$ cat src/rtl/hazard_scheduler_pkg.sv
// Shared definitions for the pipeline hazard scheduler: FSM state encoding,
// forwarding-select codes and the architectural PC register number.
package hazard_scheduler_pkg;

   typedef enum logic [1:0] {
      ST_RUN   = 2'd0,
      ST_STALL = 2'd1,
      ST_FLUSH = 2'd2
   } state_e;

   // Operand source codes driven on fwd_a/fwd_b/fwd_c
   localparam logic [1:0] FWD_RF  = 2'b00;
   localparam logic [1:0] FWD_EX  = 2'b01;
   localparam logic [1:0] FWD_MEM = 2'b10;
   localparam logic [1:0] FWD_WB  = 2'b11;

   // R15 is the PC: never a hazard source, never forwarded
   localparam int unsigned PC_REG = 15;

endpackage

$ cat src/rtl/hazard_scheduler_fwd_select.sv
// Single-operand forwarding priority encoder. The youngest matching in-flight
// write wins; a load still in EX cannot supply data, so it is skipped.
module fwd_select
   import hazard_scheduler_pkg::*;
#(
   parameter int NREG_W = 4
) (
   input  logic [NREG_W-1:0] src_i,
   input  logic              ex_valid_i,
   input  logic [NREG_W-1:0] ex_rd_i,
   input  logic              ex_load_i,
   input  logic              mem_valid_i,
   input  logic [NREG_W-1:0] mem_rd_i,
   input  logic              wb_valid_i,
   input  logic [NREG_W-1:0] wb_rd_i,
   output logic [1:0]        sel_o
);

   localparam logic [NREG_W-1:0] PcReg = NREG_W'(PC_REG);

   // Pick the youngest valid producer of src_i, register file otherwise
   always_comb begin
      // NOTE: default assignment first so every path drives sel_o (no latch).
      sel_o = FWD_RF;
      if (src_i != PcReg) begin
         if (ex_valid_i && !ex_load_i && (ex_rd_i == src_i)) begin
            sel_o = FWD_EX;
         end else if (mem_valid_i && (mem_rd_i == src_i)) begin
            sel_o = FWD_MEM;
         end else if (wb_valid_i && (wb_rd_i == src_i)) begin
            sel_o = FWD_WB;
         end
      end
   end

endmodule

$ cat src/rtl/hazard_scheduler.sv
// Pipeline hazard controller for the 5-stage core: tracks in-flight register
// writes (EX/MEM/WB), inserts load-use bubbles, flushes after taken branches
// and selects operand forwarding sources.
module hazard_scheduler
   import hazard_scheduler_pkg::*;
#(
   parameter int LOAD_STALL = 1,
   parameter int NREG_W     = 4
) (
   input  logic              clk,
   input  logic              rst_n,
   input  logic [NREG_W-1:0] id_rn,
   input  logic [NREG_W-1:0] id_rm,
   input  logic [NREG_W-1:0] id_rd,
   input  logic              id_use_rn,
   input  logic              id_use_rm,
   input  logic              id_use_rd,
   input  logic              id_rf_e,
   input  logic [NREG_W-1:0] id_wr_reg,
   input  logic              id_load,
   input  logic              br_taken,
   output logic              cu_nop_s,
   output logic              pc_le,
   output logic              ifid_le,
   output logic              ifid_clr,
   output logic [1:0]        fwd_a,
   output logic [1:0]        fwd_b,
   output logic [1:0]        fwd_c,
   output logic [15:0]       stall_cnt
);

   localparam logic [NREG_W-1:0] PcReg = NREG_W'(PC_REG);

   // Scoreboard. Only the EX slot needs the load flag: once a load reaches
   // MEM its data is available for forwarding like any other result.
   logic              ex_valid_q, mem_valid_q, wb_valid_q;
   logic [NREG_W-1:0] ex_rd_q, mem_rd_q, wb_rd_q;
   logic              ex_load_q;

   state_e            state_q, state_d;
   logic [2:0]        cnt_q, cnt_d;
   logic [15:0]       stall_cnt_q;

   logic              hit_rn, hit_rm, hit_rd;
   logic              hazard;
   logic              stall_evt;

   // Load-use detection against the load currently in EX
   assign hit_rn = id_use_rn && (id_rn == ex_rd_q) && (id_rn != PcReg);
   assign hit_rm = id_use_rm && (id_rm == ex_rd_q) && (id_rm != PcReg);
   assign hit_rd = id_use_rd && (id_rd == ex_rd_q) && (id_rd != PcReg);
   assign hazard = ex_valid_q && ex_load_q && (hit_rn || hit_rm || hit_rd);

   // State register and stall counter
   always_ff @(posedge clk or negedge rst_n) begin
      if (!rst_n) begin
         state_q <= ST_RUN;
         cnt_q   <= 3'd0;
      end else begin
         // NOTE: non-blocking so every flop samples pre-edge values.
         state_q <= state_d;
         cnt_q   <= cnt_d;
      end
   end

   // Next-state logic; hazard beats branch, FLUSH evaluates neither
   always_comb begin
      state_d = state_q;
      cnt_d   = cnt_q;
      unique case (state_q)
         ST_RUN: begin
            if (hazard) begin
               cnt_d   = 3'(LOAD_STALL - 1);
               state_d = (LOAD_STALL == 1) ? ST_RUN : ST_STALL;
            end else if (br_taken) begin
               state_d = ST_FLUSH;
            end
         end
         ST_STALL: begin
            cnt_d = cnt_q - 3'd1;
            if (cnt_d == 3'd0) begin
               state_d = ST_RUN;
            end
         end
         ST_FLUSH: begin
            state_d = ST_RUN;
         end
         default: begin
            state_d = ST_RUN;
            cnt_d   = 3'd0;
         end
      endcase
   end

   // Control outputs; held at their idle values while reset is asserted
   always_comb begin
      cu_nop_s  = 1'b0;
      pc_le     = 1'b1;
      ifid_le   = 1'b1;
      ifid_clr  = 1'b0;
      stall_evt = 1'b0;
      if (rst_n) begin
         unique case (state_q)
            ST_RUN: begin
               if (hazard) begin
                  cu_nop_s  = 1'b1;
                  pc_le     = 1'b0;
                  ifid_le   = 1'b0;
                  stall_evt = 1'b1;
               end else if (br_taken) begin
                  ifid_clr = 1'b1;
               end
            end
            ST_STALL: begin
               cu_nop_s  = 1'b1;
               pc_le     = 1'b0;
               ifid_le   = 1'b0;
               stall_evt = 1'b1;
            end
            ST_FLUSH: begin
               // Killed fetch sits in ID; null it but keep fetching
               cu_nop_s = 1'b1;
            end
            default: begin
               cu_nop_s = 1'b0;
            end
         endcase
      end
   end

   // Scoreboard shift; a nulled ID instruction enters EX as an empty slot
   always_ff @(posedge clk or negedge rst_n) begin
      if (!rst_n) begin
         ex_valid_q  <= 1'b0;
         ex_rd_q     <= '0;
         ex_load_q   <= 1'b0;
         mem_valid_q <= 1'b0;
         mem_rd_q    <= '0;
         wb_valid_q  <= 1'b0;
         wb_rd_q     <= '0;
      end else begin
         ex_valid_q  <= id_rf_e && !cu_nop_s;
         ex_rd_q     <= id_wr_reg;
         ex_load_q   <= id_load;
         mem_valid_q <= ex_valid_q;
         mem_rd_q    <= ex_rd_q;
         wb_valid_q  <= mem_valid_q;
         wb_rd_q     <= mem_rd_q;
      end
   end

   // Saturating count of load-use bubble cycles (flush bubbles excluded)
   always_ff @(posedge clk or negedge rst_n) begin
      if (!rst_n) begin
         stall_cnt_q <= 16'd0;
      end else if (stall_evt && (stall_cnt_q != 16'hFFFF)) begin
         stall_cnt_q <= stall_cnt_q + 16'd1;
      end
   end

   assign stall_cnt = stall_cnt_q;

   fwd_select #(.NREG_W(NREG_W)) u_fwd_a (
      .src_i       (id_rn),
      .ex_valid_i  (ex_valid_q),
      .ex_rd_i     (ex_rd_q),
      .ex_load_i   (ex_load_q),
      .mem_valid_i (mem_valid_q),
      .mem_rd_i    (mem_rd_q),
      .wb_valid_i  (wb_valid_q),
      .wb_rd_i     (wb_rd_q),
      .sel_o       (fwd_a)
   );

   fwd_select #(.NREG_W(NREG_W)) u_fwd_b (
      .src_i       (id_rm),
      .ex_valid_i  (ex_valid_q),
      .ex_rd_i     (ex_rd_q),
      .ex_load_i   (ex_load_q),
      .mem_valid_i (mem_valid_q),
      .mem_rd_i    (mem_rd_q),
      .wb_valid_i  (wb_valid_q),
      .wb_rd_i     (wb_rd_q),
      .sel_o       (fwd_b)
   );

   fwd_select #(.NREG_W(NREG_W)) u_fwd_c (
      .src_i       (id_rd),
      .ex_valid_i  (ex_valid_q),
      .ex_rd_i     (ex_rd_q),
      .ex_load_i   (ex_load_q),
      .mem_valid_i (mem_valid_q),
      .mem_rd_i    (mem_rd_q),
      .wb_valid_i  (wb_valid_q),
      .wb_rd_i     (wb_rd_q),
      .sel_o       (fwd_c)
   );

endmodule

$ cat config.mk
export PLATFORM = asap7
export DESIGN_NAME = hazard_scheduler
export DESIGN_NICKNAME = d
export VERILOG_FILES = /design/src/rtl/hazard_scheduler_pkg.sv /design/src/rtl/hazard_scheduler_fwd_select.sv /design/src/rtl/hazard_scheduler.sv
export SDC_FILE = /design/constraint.sdc
export NUM_CORES = 1
export LEC_CHECK = 0
export ABC_AREA = 1
export BUFFER_PORTS_ARGS = -buffer_cell BUFx2_ASAP7_75t_R
export CAP_MARGIN = 20
export CORE_AREA = 1.2 1.2 11.3 11.5
export CORNER = TC
export CTS_CLUSTER_SIZE = 16
export DETAILED_ROUTE_END_ITERATION = 10
export DIE_AREA = 0 0 12.5 12.7
export GPL_ROUTABILITY_DRIVEN = 1
export HOLD_SLACK_MARGIN = 5.0
export PLACE_DENSITY = 0.55
export SLEW_MARGIN = 20
export SYNTH_ARGS = -nofsm -noshare
export SYNTH_HDL_FRONTEND = slang
export SYNTH_SLANG_ARGS = --single-unit
$ cat constraint.sdc
# times in ps, capacitances in fF
create_clock -name clk -period 400 [get_ports clk]
set_input_delay 20 -clock clk [delete_from_list [all_inputs] [get_ports clk]]
set_output_delay 20 -clock clk [all_outputs]
set_load 1 [all_outputs]
==> flow_metrics.env, run 1 <==
export IMPL_worst_ir_drop_vdd_v=0.00135
export IMPL_drc_violations=0
export IMPL_crit_arrival_ps=340
export IMPL_antenna_cells_inserted=0
export IMPL_worstPathRequired_ps=380
export IMPL_critPathMaxStageDelay_ps=81
export IMPL_core_area_um2=100
export IMPL_grtUsageTotal=0.0583
export IMPL_cp_cell_sequence="XOR2x2 -> NAND2x1 -> NOR3x1 -> NOR2x1 -> AOI21x1 -> NAND2x2 -> BUFx2"
export IMPL_highest_count_cells_in_the_layout_ignoring_fill_and_taps="BUFx2 (74), INVx1 (46), XOR2x2 (38), NAND2x1 (34)"
export IMPL_placedCellCount=419
export IMPL_fin_ws_ps=40.1
export IMPL_netlist_top_cells_area="DFFASRHQNx1 (32%), XOR2x2 (16%), NAND2x1 (7.7%), NAND3x1 (5.8%), INVx1 (5.2%)"
export IMPL_period_needed_ps=360
export IMPL_chipHeight_um=12.7
export IMPL_setup_worst_path_start_class="register"
export IMPL_synth_yosys_warnings=1
export IMPL_die_area_um2=159
export IMPL_gp_congestion=0.567
export IMPL_drv_slew=0
export IMPL_wire_length_of_the_first_global_routing_pass_um=1160
export IMPL_power_leakage_nw=32.6
export IMPL_ys_async_sr_fraction=1.00
export IMPL_final_cells=447
export IMPL_clock_tree_htree_level_count=2
export IMPL_clk_latency_ps=54
export IMPL_clock_transition_time_at_the_flip_flop_clock_pins_of_the_worst_setup_and_hold_paths_ps=34
export IMPL_synth_flop_cell="DFFASRHQNx1"
export IMPL_clock_sink_count=33
export IMPL_detail_route_first_pass_iterations=3
export IMPL_final_clock_period_utilization_by_the_worst_path=0.900
export IMPL_fill_cells=553
export IMPL_postCtsSetupBuffers=0
export IMPL_preCtsSetupSlack_ps=69.9
export IMPL_dieWidth_um=12.5
export IMPL_cts_repair_resized=0
export IMPL_powerDensity_nw_per_um2=4210
export IMPL_status="finished clean"
export IMPL_post_synth_inst_count=268
export IMPL_report_power_total_mw=0.199
export IMPL_fp_row_count=37
export IMPL_drt_initial_drc_count=30
export IMPL_hold_violations=0
export IMPL_detail_route_antenna_nets=0
export IMPL_hold_worst_slack_ps=8.59
export IMPL_max_slew_margin=0.620
export IMPL_tightest_slew_ps=122
export IMPL_syn2layout_area_growth_pct=22.4
export IMPL_syn_area_per_cell_um2=0.144
export IMPL_numPortBuffers=49
export IMPL_layout_drive_gt1_share=0.405
export IMPL_drt_vias_per_instance=5.59
export IMPL_cts_hold_buffers_added=20
export IMPL_max_clock_path_buffers=2
export IMPL_largest_area_contributor_in_the_netlist="DFFASRHQNx1"
export IMPL_seq_area_frac_synth=0.324
export IMPL_routed_via_count=2500
export IMPL_finClkSkew_ps=5.24
export IMPL_grt_remaining_overflow=0
export IMPL_cts_root_buf="BUFx2"
export IMPL_achievable_frequency_mhz=2780
export IMPL_first_global_vias=2352
export IMPL_mappedNetlistArea_um2=38.6
export IMPL_top_level_ports=50
export IMPL_maximum_capacitance_violations=0
export IMPL_netlist_cell_type_count=29
export IMPL_finalSetupViolations=0
export IMPL_critical_path_slowest_stage_cell="DFFASRHQNx1"
export IMPL_hpwlAfterDp_um=575
export IMPL_route_final_wire_length_um=725
export IMPL_cts_tree="done"
export IMPL_post_synth_top_area_share=0.324
export IMPL_mostFrequentLayoutCell="BUFx2"
export IMPL_timing_setup_tns_ps=0
export IMPL_nets_final=396
export IMPL_timing_setup_critical_path_class="reg -> out"
export IMPL_rsz_0062_raised_after_global_routing="no"
export IMPL_wl_per_cell_um=1.62
export IMPL_flops_latches_synth=33
export IMPL_floorplan_initialDensity=0.385
export IMPL_highest_fanout_seen_on_the_critical_path=16
export IMPL_timing_critical_path_to_type="output port"
export IMPL_pin_count_of_the_biggest_net_entering_global_routing=36
export IMPL_hold_path_class="in -> async"
export IMPL_cts_buffers_inserted=5
power breakdown:
group / total (mW) / leakage [nW] / internal [mW] / switching, mW
Sequential: 0.0795 / 5.31 / 0.0721 / 0.00743
Combinational: 0.0591 / 26.6 / 0.0310 / 0.0280
Clock: 0.0603 / 0.759 / 0.0233 / 0.0370
Total: 0.199 / 32.6 / 0.126 / 0.0724
synth_stat cells (3+ instances only):
master,number
OA211x2,3
NAND3x1,14
XNOR2x2,6
AND3x1,5
AOI21x1,7
NOR2x1,22
NAND3x2,5
DFFASRHQNx1,33
XOR2x2,38
NOR2x2,4
INVx1,46
NOR3x1,3
AND2x2,8
NAND2x1,34
OAI21x1,17
NAND2x2,4
metrics by stage:
| stage | utilization | area (um^2) |
|---|---|---|
| final | 0.471 | 47.2 |
| after detailed placement | 0.449 | 45.1 |
| after CTS | 0.471 | 47.2 |
| after floorplan | - | 40.0 |
| after global routing | 0.471 | 47.2 |
| after global placement | 0.449 | 45.1 |
registers in the layout, indices dropped and copies added (netlist names):
signal	flops
ex_valid_q	1
mem_rd_q	4
state_q	1
ex_rd_q	4
stall_cnt	16
ex_load_q	1
wb_valid_q	1
mem_valid_q	1
wb_rd_q	4
path summary, 6_finish.rpt:
| check | start | end | slack (ps) | cells past startpoint |
|---|---|---|---|---|
| worst max register to register | ex_rd_q[2] | stall_cnt[11] | 74 | 8 |
| min in group clk | id_wr_reg[1] | ex_rd_q[1] | 12 | 4 |
| max in group asynchronous | rst_n | mem_rd_q[2] | 359 | 3 |
| worst max-delay path | ex_rd_q[2] | ifid_le | 40 | 7 |
| worst min-delay path | rst_n | stall_cnt[9] | 9 | 3 |
| worst min register to register | mem_valid_q | wb_valid_q | 56 | 1 |
layout make-up:
cell class              instances  area [um^2]  share of cell area
well taps                      74         2.16              0.0457
tie cells                      33         1.44              0.0306
flip-flops and latches         33         12.5               0.265
inverters                      46         2.01              0.0426
repair buffers                 70         5.12               0.108
clock buffers                   6        0.539              0.0114
clock inverters                 2        0.160             0.00340
multi-input cells             183         23.3               0.493
cells by family (layout without fill, tap and decap cells):
group                     after synthesis  in the layout  share of synthesized area
AOI/OAI and AO/OA                      31             31                     0.0918
other                                   1             33                    0.00113
xor gates and xnor gates               44             44                      0.183
DFF                                    33             33                      0.324
and+or+nand+nor                       108            108                      0.329
buffers and inverters                  51            124                     0.0714
critical path: cells and delay by family (launching register included):
family	cells	cell delay, ps
simple gates	4	108
flops	1	81
xor+xnor	1	38
buf+inv	1	36
compound gates	1	19
routing by layer:
layer | routed length, um | GRT usage
M6 | 0 | 0
M2 | 313 | 0.140
M5 | 28 | 0.0194
M4 | 62 | 0.0255
M3 | 321 | 0.103
M7 | 0 | 0
Power figures use the tool's default switching activity.
==> run 2: changes to the inputs <==
Settings changed: REMOVE_ABC_BUFFERS from default to 1.
==> run 2 against run 1 <==
Compared with the run above: sequential cell count stayed put; clock skew is 0.39 ps lower; setup slack better by 1.9 ps; highest routed layer unchanged; via count is 0.28% higher; largest power group unchanged; cell count stayed put; non-clock buffer count stayed put; sequential power hardly changed.
==> flow_metrics.env, run 2 (synthesized netlist as in run 1, its figures left out) <==
export IMPL_status="finished clean"
export IMPL_drv_slew=0
export IMPL_highest_fanout_seen_on_the_critical_path=16
export IMPL_mostFrequentLayoutCell="BUFx2"
export IMPL_route_final_wire_length_um=729
export IMPL_fp_row_count=37
export IMPL_fill_cells=556
export IMPL_report_power_total_mw=0.210
export IMPL_drc_violations=0
export IMPL_cp_startpoint="ex_rd_q[2]"
export IMPL_critPathMaxStageDelay_ps=81
export IMPL_worst_ir_drop_vdd_v=0.00151
export IMPL_buffering_stage_count_on_the_worst_path_with_inverters_included=1
export IMPL_cp_cell_sequence="XOR2x2 -> NAND2x1 -> NOR3x1 -> NOR2x1 -> AOI21x1 -> NAND2x2 -> BUFx2"
export IMPL_floorplan_initialDensity=0.385
export IMPL_placedCellCount=419
export IMPL_clk_latency_ps=53
export IMPL_syn2layout_area_growth_pct=22.7
export IMPL_final_cells=447
export IMPL_hpwlAfterDp_um=566
export IMPL_maximum_capacitance_violations=0
export IMPL_cts_root_buf="BUFx2"
export IMPL_largest_register_ff_count=16
export IMPL_holdCritStartpoint="id_load"
export IMPL_detail_route_first_pass_iterations=3
export IMPL_finClkSkew_ps=4.85
export IMPL_routed_via_count=2507
export IMPL_first_global_vias=2416
export IMPL_wl_per_cell_um=1.63
export IMPL_post_route_core_utilization=0.472
export IMPL_cts_tree="done"
export IMPL_clock_sink_count=33
export IMPL_die_area_um2=159
export IMPL_worstPathRequired_ps=380
export IMPL_layout_drive_gt1_share=0.405
export IMPL_max_clock_path_buffers=2
export IMPL_max_slew_margin=0.610
export IMPL_pin_count_of_the_biggest_net_entering_global_routing=36
export IMPL_achievable_frequency_mhz=2790
export IMPL_drt_vias_per_instance=5.61
export IMPL_timing_setup_tns_ps=0
export IMPL_timing_setup_critical_path_class="reg -> out"
export IMPL_tightest_slew_ps=125
export IMPL_highest_count_cells_in_the_layout_ignoring_fill_and_taps="BUFx2 (75), INVx1 (46), XOR2x2 (38), NAND2x1 (34)"
export IMPL_period_needed_ps=358
export IMPL_hold_violations=0
export IMPL_wl_m2_um=314
export IMPL_core_area_um2=100
export IMPL_cts_buffers_inserted=5
export IMPL_nets_final=396
export IMPL_postCtsSetupBuffers=0
export IMPL_rsz_0062_raised_after_global_routing="no"
export IMPL_antenna_cells_inserted=0
export IMPL_top_level_ports=50
export IMPL_grtUsageTotal=0.0586
export IMPL_critical_path_slowest_stage_cell="DFFASRHQNx1"
export IMPL_hold_path_class="in -> reg"
export IMPL_final_clock_period_utilization_by_the_worst_path=0.895
export IMPL_drt_initial_drc_count=26
export IMPL_finalSetupViolations=0
export IMPL_gp_congestion=0.550
export IMPL_rr_startpoint="ex_rd_q[2]"
export IMPL_wl_m3_um=334
export IMPL_setup_worst_path_start_class="register"
export IMPL_path_delay_family="simple AND/OR/NAND/NOR gates"
export IMPL_chipHeight_um=12.7
export IMPL_clock_tree_htree_level_count=2
export IMPL_cts_repair_resized=0
export IMPL_cts_hold_buffers_added=20
export IMPL_wl_m4_um=40
export IMPL_power_leakage_nw=32.9
export IMPL_powerDensity_nw_per_um2=4420
export IMPL_dieWidth_um=12.5
export IMPL_wire_length_of_the_first_global_routing_pass_um=1170
export IMPL_clock_transition_time_at_the_flip_flop_clock_pins_of_the_worst_setup_and_hold_paths_ps=34
export IMPL_numPortBuffers=49
export IMPL_timing_critical_path_to_type="output port"
export IMPL_grt_remaining_overflow=0
export IMPL_detail_route_antenna_nets=0
export IMPL_crit_arrival_ps=338
run 2: cell types whose count changed in the layout (fill, tap and decap cells not counted), sizes merged:
cell | previous run | this run
INV | 48 | 46
BUF | 76 | 78
run 2: worst reg2reg max path, delay by kind of cell (launching register included):
family / cells / stage delay [ps]
compound gates: 2 / 38
xor+xnor: 1 / 44
flops: 1 / 78
simple gates: 5 / 149
run 2: power by group:
group          total, mW  internal (mW)  switching [mW]  leakage (nW)
Sequential        0.0796         0.0721         0.00746          5.31
Clock             0.0707         0.0360          0.0347          1.02
Combinational     0.0592         0.0310          0.0282          26.6
Total              0.210          0.139          0.0704          32.9
run 2: cell type report:
type	count	area (um^2)	area share
Clock buffer	8	0.846	0.0178
Multi-Input combinational cell	183	23.3	0.492
Tap cell	74	2.16	0.0455
Sequential cell	33	12.5	0.264
Tie cell	33	1.44	0.0305
Inverter	46	2.01	0.0425
Timing Repair Buffer	70	5.12	0.108
run 2: worst paths after layout:
check	slack, ps	cells after the start	endpoint
max in group asynchronous	355	3	ex_rd_q[3]
worst min register to register	56	1	wb_valid_q
worst max-delay path	42	7	ifid_le
worst min-delay path	13	4	ex_load_q
min in group asynchronous	13	3	stall_cnt[6]
worst max register to register	73	8	stall_cnt[11]
run 2: per-layer routing:
metal,up-vias,global-route usage,part of all wire
M4,35,0.0163,0.055
M6,0,0,0
M2,1392,0.136,0.43
M7,-,0,0
M1,998,-,-
M5,0,0.0266,0.055
M3,82,0.109,0.46
run 2: metrics by stage:
stage	hold WS, ps	area (um^2)	setup slack, ps
finish	12.8	47.4	42.0
detailed placement	25.5	45.1	69.8
global route	8.25	47.4	25.5
floorplan	-1.16	39.3	96.1
CTS	10.5	47.4	38.2
global placement	25.5	45.1	73.2
==> run 3: changes to the inputs <==
Settings changed: ABC_CLOCK_PERIOD_IN_PS from default to 400, CORE_AREA 1.2 1.2 11.3 11.5 to 1 1 11.1 11.3, DIE_AREA 0 0 12.5 12.7 to 0 0 12.1 12.3.
==> run 3 against run 2 <==
Compared with the run above: clock power decreased by 20%; critical path depth unchanged; power shrank 7.0%; setup slack got worse by 0.81 ps; largest power group unchanged.
==> flow_metrics.env, run 3 (synthesized netlist as in run 1, its figures left out) <==
export IMPL_cts_root_buf="BUFx2"
export IMPL_wire_length_of_the_first_global_routing_pass_um=1170
export IMPL_timing_setup_critical_path_class="reg -> out"
export IMPL_setup_worst_path_start_class="register"
export IMPL_path_delay_family="simple AND/OR/NAND/NOR gates"
export IMPL_largest_register_ff_count=16
export IMPL_achievable_frequency_mhz=2790
export IMPL_cp_startpoint="ex_rd_q[1]"
export IMPL_grt_util_m2=0.144
export IMPL_buffering_stage_count_on_the_worst_path_with_inverters_included=1
export IMPL_detail_route_antenna_nets=0
export IMPL_core_area_um2=100
export IMPL_drt_initial_drc_count=57
export IMPL_hold_worst_slack_ps=10.3
export IMPL_tightest_slew_ps=122
export IMPL_top_level_ports=50
export IMPL_endpoint="ifid_le"
export IMPL_detail_route_first_pass_iterations=4
export IMPL_clock_tree_htree_level_count=2
export IMPL_fp_row_count=37
export IMPL_status="finished clean"
export IMPL_route_final_wire_length_um=701
export IMPL_hpwlAfterDp_um=550
export IMPL_finalSetupViolations=0
export IMPL_rsz_0062_raised_after_global_routing="no"
export IMPL_max_slew_margin=0.620
export IMPL_die_area_um2=149
export IMPL_crit_reg2reg_capture="stall_cnt[11]"
export IMPL_grt_use_m3=0.118
export IMPL_worst_path_stages=7
export IMPL_drv_slew=0
export IMPL_clock_transition_time_at_the_flip_flop_clock_pins_of_the_worst_setup_and_hold_paths_ps=33
export IMPL_highest_fanout_seen_on_the_critical_path=16
export IMPL_mostFrequentLayoutCell="BUFx2"
export IMPL_finClkSkew_ps=5.27
export IMPL_chipHeight_um=12.3
export IMPL_wl_per_cell_um=1.57
export IMPL_drt_vias_per_instance=5.57
export IMPL_critPathMaxStageDelay_ps=82
export IMPL_max_clock_path_buffers=2
export IMPL_post_route_core_utilization=0.470
export IMPL_register_area_um2=12.5
export IMPL_antenna_cells_inserted=0
export IMPL_grt_busiest_layer="M2"
export IMPL_fill_cells=546
export IMPL_cp_cell_sequence="XOR2x2 -> NAND2x1 -> NOR3x1 -> NOR2x1 -> AOI21x1 -> NAND2x2 -> BUFx2"
export IMPL_final_clock_period_utilization_by_the_worst_path=0.897
export IMPL_worst_ir_drop_vdd_v=0.00129
export IMPL_rr_startpoint="ex_rd_q[1]"
export IMPL_period_needed_ps=359
export IMPL_power_leakage_nw=32.5
export IMPL_drc_violations=0
export IMPL_timing_critical_path_to_type="output port"
export IMPL_first_global_vias=2467
export IMPL_numPortBuffers=49
export IMPL_rr_worst_depth=9
export IMPL_multi_input_area_um2=23.3
export IMPL_timing_setup_tns_ps=0
export IMPL_gp_congestion=0.543
export IMPL_report_power_total_mw=0.195
export IMPL_highest_count_cells_in_the_layout_ignoring_fill_and_taps="BUFx2 (74), INVx1 (46), XOR2x2 (38), NAND2x1 (34)"
export IMPL_clk_latency_ps=53
export IMPL_worstPathRequired_ps=380
export IMPL_floorplan_initialDensity=0.385
export IMPL_layout_drive_gt1_share=0.403
export IMPL_dieWidth_um=12.1
export IMPL_cts_tree="done"
export IMPL_worst_r2r_setup_slack_ps=77
export IMPL_nets_final=396
export IMPL_grtUsageTotal=0.0614
export IMPL_pin_count_of_the_biggest_net_entering_global_routing=36
export IMPL_routed_via_count=2486
export IMPL_cts_buffers_inserted=5
export IMPL_hold_violations=0
export IMPL_clock_sink_count=33
export IMPL_grt_remaining_overflow=0
export IMPL_syn2layout_area_growth_pct=22.2
export IMPL_hold_path_class="in -> async"
export IMPL_critical_path_slowest_stage_cell="DFFASRHQNx1"
export IMPL_maximum_capacitance_violations=0
export IMPL_crit_arrival_ps=339
export IMPL_powerDensity_nw_per_um2=4130
export IMPL_grt_m4_usage=0.0199
==> run 3: per-layer routing <==
metal	wire (um)	vias to the layer above
M4	48	33
M6	0	0
M7	0	-
M2	306	1340
M3	322	117
M5	23	0
M1	-	996
==> run 3: worst min-delay path by stage <==
stage                     depth (start not counted)      endpoint  slack, ps
final                                             3  stall_cnt[9]         10
after global routing                              3  stall_cnt[9]         10
after CTS                                         3  stall_cnt[9]         11
after detailed placement                          1     ex_load_q         25
after global placement                            1    ex_rd_q[1]         26
after floorplan                                   0     ex_load_q         -1
==> run 3: cell type report <==
cell class	count	area share
clock inverters	1	0.00185
tie cells	33	0.0306
clock buffers	6	0.0114
flip-flops and latches	33	0.265
repair buffers	70	0.109
inverters	46	0.0427
multi-input cells	183	0.494
well taps	74	0.0457
==> run 3: tightest hold or removal path: cells and delay by family <==
| family | cells | cell delay (ps) |
|---|---|---|
| buf+inv | 3 | 83 |
==> run 3: timing repair <==
action                                  in CTS  in global routing
setup buffers                                0                  0
gates resized for setup                      0                  0
endpoints found under the setup margin       0                  0
hold buffers                                20                  0
endpoints found under the hold margin       40                  0
==> run 3: power by group <==
part           switching (mW)  total, mW  internal [mW]
registers             0.00748     0.0796         0.0721
logic                  0.0279     0.0589         0.0310
clock network          0.0341     0.0564         0.0223
total                  0.0695      0.195          0.125
==> run 3: metrics by stage <==
| step | worst slack, ps | std cells | cell area, um^2 |
|---|---|---|---|
| finish | 41.2 | 446 | 47.2 |
| global route | 25.3 | 446 | 47.2 |
| CTS | 40.2 | 446 | 47.2 |
| detailed placement | 74.2 | 419 | 45.1 |
| global placement | 77.0 | 419 | 45.1 |
| floorplan | 96.1 | 295 | 39.3 |
